==> src/rtl/x2c_pkt_buf.sv <==
// x2c_pkt_buf: packet buffer with commit/rewind data FIFO and byte-count FIFO
// Ports:
//   clk, reset_        single clock, asynchronous active-low reset
//   linkup             link-good; while low, partial packets are discarded
//   x_we, data_in, ctrl_in        write one 256-bit data + 32-bit ctrl word
//   x_bcnt_we, x_byte_cnt         end-of-packet commit with {sof, 0, byte count}
//   dat_rd, dat_out, ctl_out, dat_vld     data pop, result one cycle later
//   bcnt_rd, bcnt_out, bcnt_vld           byte-count pop, result one cycle later
//   dat_empty, bcnt_empty, pkt_cnt, drop_cnt  registered status
module x2c_pkt_buf #(
    parameter int DAT_AW  = 4,
    parameter int BCNT_AW = 3
) (
    input  logic               clk,
    input  logic               reset_,
    input  logic               linkup,
    input  logic               x_we,
    input  logic [255:0]       data_in,
    input  logic [31:0]        ctrl_in,
    input  logic               x_bcnt_we,
    input  logic [31:0]        x_byte_cnt,
    input  logic               dat_rd,
    input  logic               bcnt_rd,
    output logic [255:0]       dat_out,
    output logic [31:0]        ctl_out,
    output logic               dat_vld,
    output logic [31:0]        bcnt_out,
    output logic               bcnt_vld,
    output logic               dat_empty,
    output logic               bcnt_empty,
    output logic [BCNT_AW:0]   pkt_cnt,
    output logic [15:0]        drop_cnt
);
    logic [287:0]      dmem [1<<DAT_AW];
    logic [31:0]       bmem [1<<BCNT_AW];
    logic [DAT_AW:0]   wr_ptr, commit_ptr, rd_ptr, wr_nxt, commit_nxt, rd_nxt, wr_inc;
    logic [BCNT_AW:0]  bw_ptr, br_ptr, bw_nxt, br_nxt;
    logic              drop_flag, drop_nxt, rst_q1, rst_n;
    logic              dat_full, bcnt_full, word_ok, commit, bad, good, dat_pop, bcnt_pop;

    // Reset asserts immediately but releases only on a clk edge.
    always_ff @(posedge clk or negedge reset_)
        if (!reset_) {rst_n, rst_q1} <= 2'b00;
        else         {rst_n, rst_q1} <= {rst_q1, 1'b1};

    always_comb begin
        dat_full   = (wr_ptr - rd_ptr) == {1'b1, {DAT_AW{1'b0}}};
        bcnt_full  = (bw_ptr - br_ptr) == {1'b1, {BCNT_AW{1'b0}}};
        word_ok    = x_we & linkup & !dat_full & !drop_flag;
        wr_inc     = wr_ptr + {{DAT_AW{1'b0}}, word_ok};
        commit     = x_bcnt_we & linkup;
        // A same-cycle word that cannot be stored would truncate the packet.
        bad        = drop_flag | bcnt_full | (x_byte_cnt[15:0] == 16'd0) | (x_we & !word_ok);
        good       = commit & !bad;
        dat_pop    = dat_rd & !dat_empty;
        bcnt_pop   = bcnt_rd & !bcnt_empty;
        wr_nxt     = (!linkup || (commit && bad)) ? commit_ptr : wr_inc;
        commit_nxt = good ? wr_inc : commit_ptr;
        rd_nxt     = rd_ptr + {{DAT_AW{1'b0}}, dat_pop};
        bw_nxt     = bw_ptr + {{BCNT_AW{1'b0}}, good};
        br_nxt     = br_ptr + {{BCNT_AW{1'b0}}, bcnt_pop};
        drop_nxt   = (!linkup || x_bcnt_we) ? 1'b0 : (drop_flag | (x_we & dat_full));
    end

    always_ff @(posedge clk or negedge rst_n)
        if (!rst_n) begin
            wr_ptr     <= '0;
            commit_ptr <= '0;
            rd_ptr     <= '0;
            bw_ptr     <= '0;
            br_ptr     <= '0;
            drop_flag  <= 1'b0;
            dat_out    <= '0;
            ctl_out    <= '0;
            bcnt_out   <= '0;
            dat_vld    <= 1'b0;
            bcnt_vld   <= 1'b0;
            dat_empty  <= 1'b1;
            bcnt_empty <= 1'b1;
            pkt_cnt    <= '0;
            drop_cnt   <= '0;
        end else begin
            wr_ptr     <= wr_nxt;
            commit_ptr <= commit_nxt;
            rd_ptr     <= rd_nxt;
            bw_ptr     <= bw_nxt;
            br_ptr     <= br_nxt;
            drop_flag  <= drop_nxt;
            // Status is computed from next-state pointers so it always matches them.
            dat_empty  <= rd_nxt == commit_nxt;
            bcnt_empty <= br_nxt == bw_nxt;
            pkt_cnt    <= bw_nxt - br_nxt;
            if (commit && bad && drop_cnt != 16'hFFFF) drop_cnt <= drop_cnt + 16'd1;
            dat_vld    <= dat_pop;
            bcnt_vld   <= bcnt_pop;
            if (dat_pop) {ctl_out, dat_out} <= dmem[rd_ptr[DAT_AW-1:0]];
            if (bcnt_pop) bcnt_out <= bmem[br_ptr[BCNT_AW-1:0]];
        end

    always_ff @(posedge clk) begin
        if (word_ok) dmem[wr_ptr[DAT_AW-1:0]] <= {ctrl_in, data_in};
        if (good) bmem[bw_ptr[BCNT_AW-1:0]] <= x_byte_cnt;
    end
endmodule

==> config.mk <==
export PLATFORM = ihp-sg13g2
export DESIGN_NAME = x2c_pkt_buf
export DESIGN_NICKNAME = d
export VERILOG_FILES = /design/src/rtl/x2c_pkt_buf.sv
export SDC_FILE = /design/constraint.sdc
export NUM_CORES = 2
export LEC_CHECK = 0
export BUFFER_PORTS_ARGS = -buffer_cell sg13g2_buf_4
export CORE_ASPECT_RATIO = 0.7
export CORE_MARGIN = 25
export CORE_UTILIZATION = 55
export DETAILED_ROUTE_END_ITERATION = 8
export PLACE_DENSITY = 0.78
export SLEW_MARGIN = 20
export SYNTH_ARGS = -nofsm -noshare
export SYNTH_HDL_FRONTEND = slang
export SYNTH_MEMORY_MAX_BITS = 65536
export SYNTH_SLANG_ARGS = --single-unit
==> constraint.sdc <==
create_clock -name clk -period 6.83 [get_ports clk]
set_input_delay 0.3415 -clock clk [delete_from_list [all_inputs] [get_ports clk]]
set_output_delay 0.3415 -clock clk [all_outputs]
set_load 0.005 [all_outputs]
### Word-level counts from Yosys, hierarchy flattened

Memories as Yosys holds them, arrays and structs flattened. A register that Yosys moved wholly into a read port is not among the register bits.
Cells that the tools add are included.
Widths: inputs -> output; s select.

| cells by class | value |
|---|---|
| multiplexer cells | 7 |
| $add $sub $neg | 8 |
| bitwise operators | 13 |
| reduce and logical (&&, ||, !) cells | 14 |
| equal/unequal tests | 5 |

Operators by type and width:

| operator | number |
|---|---|
| $add 16x1->16 const B | 1 |
| $logic_not 16->1 | 1 |
| $ne 16x16->1 const B | 1 |
| $add 5x1->5 | 2 |
| $mux 5 | 2 |
| $and 1x1->1 | 9 |
| $logic_not 1->1 | 9 |
| $add 4x1->4 | 2 |
| $sub 4x4->4 | 2 |
| $eq 5x5->1 | 1 |
| $eq 5x5->1 const B | 1 |
| $mux 1 | 5 |
| $sub 5x5->5 | 1 |
| $eq 4x4->1 | 1 |
| $eq 4x4->1 const B | 1 |
| $or 1x1->1 | 4 |
| $logic_and 1x1->1 | 2 |
| $logic_or 1x1->1 | 2 |

| word-level totals | value |
|---|---|
| memory bits (writable) | 4864 |
| flip-flop bits (word level) | 50 |
| memories kept | 2 |

Memories:

| name | words | bits a word | read ports | clocked after memory_dff | wr ports | line | text |
|---|---|---|---|---|---|---|---|
| dmem | 16 | 288 | 1 | 1 | 1 | 34 | `logic [287:0] dmem [1<<DAT_AW];` |
| bmem | 8 | 32 | 1 | 1 | 1 | 35 | `logic [31:0] bmem [1<<BCNT_AW];` |

### Logic depth before layout (Yosys ltp)

| logic depth | value |
|---|---|
| depth after elaboration | 12 |
| depth in mapped cells | 14 |
| depth with buffers taken out | 9 |

### Worst setup path before layout

OpenSTA, ideal clock, no wires.

| path | value |
|---|---|
| kind | input to register |
| from | in linkup |
| to | mem dmem[9][197] |
| stages | 14 |
| library setup time | 0.122 ns |
| data arrival time | 1.568 ns |
| setup slack | 5.140 ns |
| required time | 6.708 ns |
| path through | buf_2 > nand2b_1 > buf_2 > or2_1 > a21oi_1 > buf_4 > nand3b_1 > buf_4 > nor2_1 > buf_4 > buf_16 > buf_8 > buf_8 > mux2_1 |

| on the way | value |
|---|---|
| word-level cells in the longest chain between the ends | 5 |

Ends and longest elaborated chain:

| element | line | text |
|---|---|---|
| start: declaration | 16 | `input logic linkup,` |
| $and 1x1->1 (3 in a row) | 49 | `word_ok = x_we & linkup & !dat_full & !drop_flag;` |
| $mux 1 | 101 | `if (word_ok) dmem[wr_ptr[DAT_AW-1:0]] <= {ctrl_in, data_in};` |
| $mux 1 (implied by the code) | 101 |  |
| end: declaration | 34 |  |

Every way passes these cells.

==> run summary <==
Top delay family on crit path -> buffers and inverters
crit share post-route -> 0.659
most prevalent standard cell on the critical path -> buf_1
Slew headroom -> 0.457
classification of the worst setup path -> flop to flop
RSZ-0062 raised after global routing -> false
number of global-route vias before repair -> 144k
Congestion Overflow GR -> 0
filler cell count -> 31.7k
TritonCTS buffer count -> 852
wire length on Metal2 -> 425,000 um
cells along the critical path -> buf_1 -> buf_1 -> buf_1 -> buf_1 -> buf_1 -> buf_1 -> buf_1 -> buf_1 -> buf_1 -> mux4_1 -> mux4_1 -> mux2_1
number of violations of the max-capacitance limit -> 0
number of cells traversed by the worst register-to-register path -> 12
Final Wtd Congestion -> 0.475
CTS tree -> built
area of the mapped netlist -> 0.431 mm2
share of the yosys chip area belonging to registers -> 0.595
minimum clock period after layout -> 4.50 ns
slew at the pin closest to its max-slew limit -> 1.36 ns
WL/cell -> 39.3 um
global-route wire length before repair -> 1,200,000 um
detailed-route wire length -> 828,000 um
number of cells on the critical path -> 12
die outline area -> 0.876 mm2
footprint of the flip-flops and latches -> 0.256 mm2
area leader, netlist -> dfrbpq_1
fraction of synthesized cell area taken by the top area cell type -> 0.595
number of placement rows -> 195
die outline width -> 1110 um
violations in the final reports -> fanout limit
number of DRC violations after detailed routing -> 0
remaining antenna violation count after routing -> 0
placement-stage cell area -> 0.471 mm2
Main synth FF type -> dfrbpq_1
post-synthesis average cell area -> 31.0 um2
Metal3 capacity usage during global routing -> 0.207
global-route total usage across every layer -> 0.118
Skew-Pair Late Insertion Delay -> 0.59 ns
number of I/O port buffers -> 670
cell chosen for the clock root -> buf_16
DRC marker count from the first detailed-route iteration -> 5,275
max-slew violation count -> 0
Hold Path Stages -> 0
initial standard-cell utilization of the core -> 0.553
outcome -> finished with violations
number of vias per cell -> 6.13
leakage -> 20,700 nW
accumulated negative setup slack -> 0 ns
highest clock rate -> 222 MHz
number of cells upsized or downsized after cts -> 0
clk_skew -> 0.0285 ns
total Metal3 wirelength after detailed routing -> 395,000 um
Ports -> 671
core area -> 0.779 mm2
pwr/cell area -> 225 mW/mm2
Metal2 Use GR -> 0.270
number of distinct library cells after synthesis -> 36
global routing usage on Metal4 -> 0.000525
critical path launch point type -> flop
highest ir drop seen on vdd -> 0.00398 V
worst min-delay path class -> flop to flop
area added between synthesis and finish -> 19.8%
H-tree level count -> 7
count of endpoints failing setup in the final report -> 0
detailed-route via count -> 129k
number of register bits inferred by synthesis -> 5,234
# nets final -> 21.4k
number of buffers on the longest clock path -> 5
data arrival time at the worst-slack endpoint -> 4.97 ns
fraction of final layout cells sized beyond drive strength 1 -> 0.0769
Metal4 wire len -> 7710 um
clock input transition at the sequential cells of the worst setup and hold paths -> 0.02 ns
top post-synthesis cells by area -> dfrbpq_1 59%, mux2_1 22%, mux4_1 13%
Well-Tap Cells -> 0
highest net fanout along the worst path -> 8
WP data required -> 7.29 ns
count of mapped cells out of synthesis -> 13.9k
total of warnings raised by yosys -> 1
Die Ht -> 791 um
area of all placed cells without fillers -> 0.516 mm2
CP max stage cell -> buf_1
iteration count of the initial detailed-routing pass -> 5
multi-input logic area -> 0.154 mm2
clock sink count -> 5,234
setup slack, reg-to-reg -> 2.33 ns
combined buffer and inverter count along the critical path -> 9
post-DP HPWL -> 615,000 um
initial antenna violation count -> 53
maximum number of pins on one net before global-route repair -> 17
max-fanout violation count -> 4
most congested layer reported by global routing -> Metal2
crit path capture type -> flop
Worst path max stage delay -> 0.40 ns
number of hold violations in the final report -> 0
## cell usage after synthesis (2+ instances only)
master and count:
and3_1 2, nor4_2 5, inv_1 16, nor2_2 2, a21oi_1 44, buf_8 313
buf_4 199, mux2_1 5163, xnor2_1 35, nor2b_1 38, or3_1 4, xor2_1 17
buf_2 131, mux4_1 1502, o21ai_1 43, buf_1 949, or2_1 5, nand4_1 15
nand3_1 24, nor2_1 19, nor3_1 4, dfrbpq_1 5234, nand2b_1 9, a21o_1 3
nor3_2 5, buf_16 39, and2_1 4, or4_1 2, nand2_1 53
## per-stage QoR
step                setup WS, ns   util  hold slack [ns]  total power, mW  instances
floorplan                  0.285      -            0.184             81.5      18750
global placement            2.41  0.604            0.185             87.6      19832
detailed placement          2.30  0.604            0.184             88.2      19832
CTS                         2.29  0.662        0.0000160              116      21038
global route                2.04  0.662         -0.00625              120      21061
finish                      2.33  0.662            0.192              116      21064
## flip-flops by register name, indices dropped and copies added (netlist names), 5 cells and up
register,flops
ctl_out,32
drop_cnt,16
wr_ptr,5
dat_out,256
bmem,256
bcnt_out,32
rd_ptr,5
commit_ptr,5
dmem,4608
## routing by layer
layer | part of all wire | vias up
Metal1 | - | 66843
Metal2 | 0.51 | 61215
Metal3 | 0.48 | 1032
Metal4 | 0.0093 | 54
Metal5 | 0.00048 | -
## final timing paths
kind / startpoint / to
max reg2reg: rd_ptr[2] / ctl_out[13]
min: rst_q1 / rst_n
max in group asynchronous: rst_n / dat_out[3]
min in group asynchronous: reset_ / rst_q1
min reg2reg: rst_q1 / rst_n
max: rd_ptr[2] / ctl_out[13]
## report_power, final
part	internal, mW	total, mW	switching, mW
clock	18.5	27.8	9.34
sequential	56.9	61.0	4.14
combinational	17.8	27.2	9.37
## cell usage in the layout, fill, tap and decap left out, types with 24 or more instances in the layout
| cell type | n |
|---|---|
| xnor2_1 | 35 |
| buf_4 | 684 |
| buf_2 | 52 |
| nor2b_1 | 38 |
| dfrbpq_1 | 5234 |
| nand2_1 | 53 |
| buf_1 | 1975 |
| mux4_1 | 1502 |
| a21oi_1 | 44 |
| o21ai_1 | 43 |
| tiehi | 4865 |
| buf_16 | 868 |
| nand3_1 | 24 |
| mux2_1 | 5163 |
| dlygate4sd3_1 | 356 |
## what timing repair did
action | CTS | global route
setup buffers | 0 | 0
hold endpoints to repair | 3761 | 31
hold buffers | 338 | 18
## kinds of logic after synthesis
logic type             after synthesis  synth area share
multiplexers                      6665             0.350
flip-flops                        5234             0.595
buffers and inverters             1648            0.0469
AND/OR/NAND/NOR                    194           0.00418
AO/OA/AOI/OAI                       92           0.00198
XOR/XNOR                            52           0.00175
other                                1         0.0000168
## cell type report
type / count / area share
repair buffers: 3069 / 0.0593
diodes: 8 / 0.0000844
flip-flops and latches: 5234 / 0.497
multi-input cells: 7003 / 0.299
inverters: 17 / 0.000183
tie cells: 4865 / 0.0684
clock buffers: 868 / 0.0763
No activity file was read; power rests on OpenSTA's default activity.
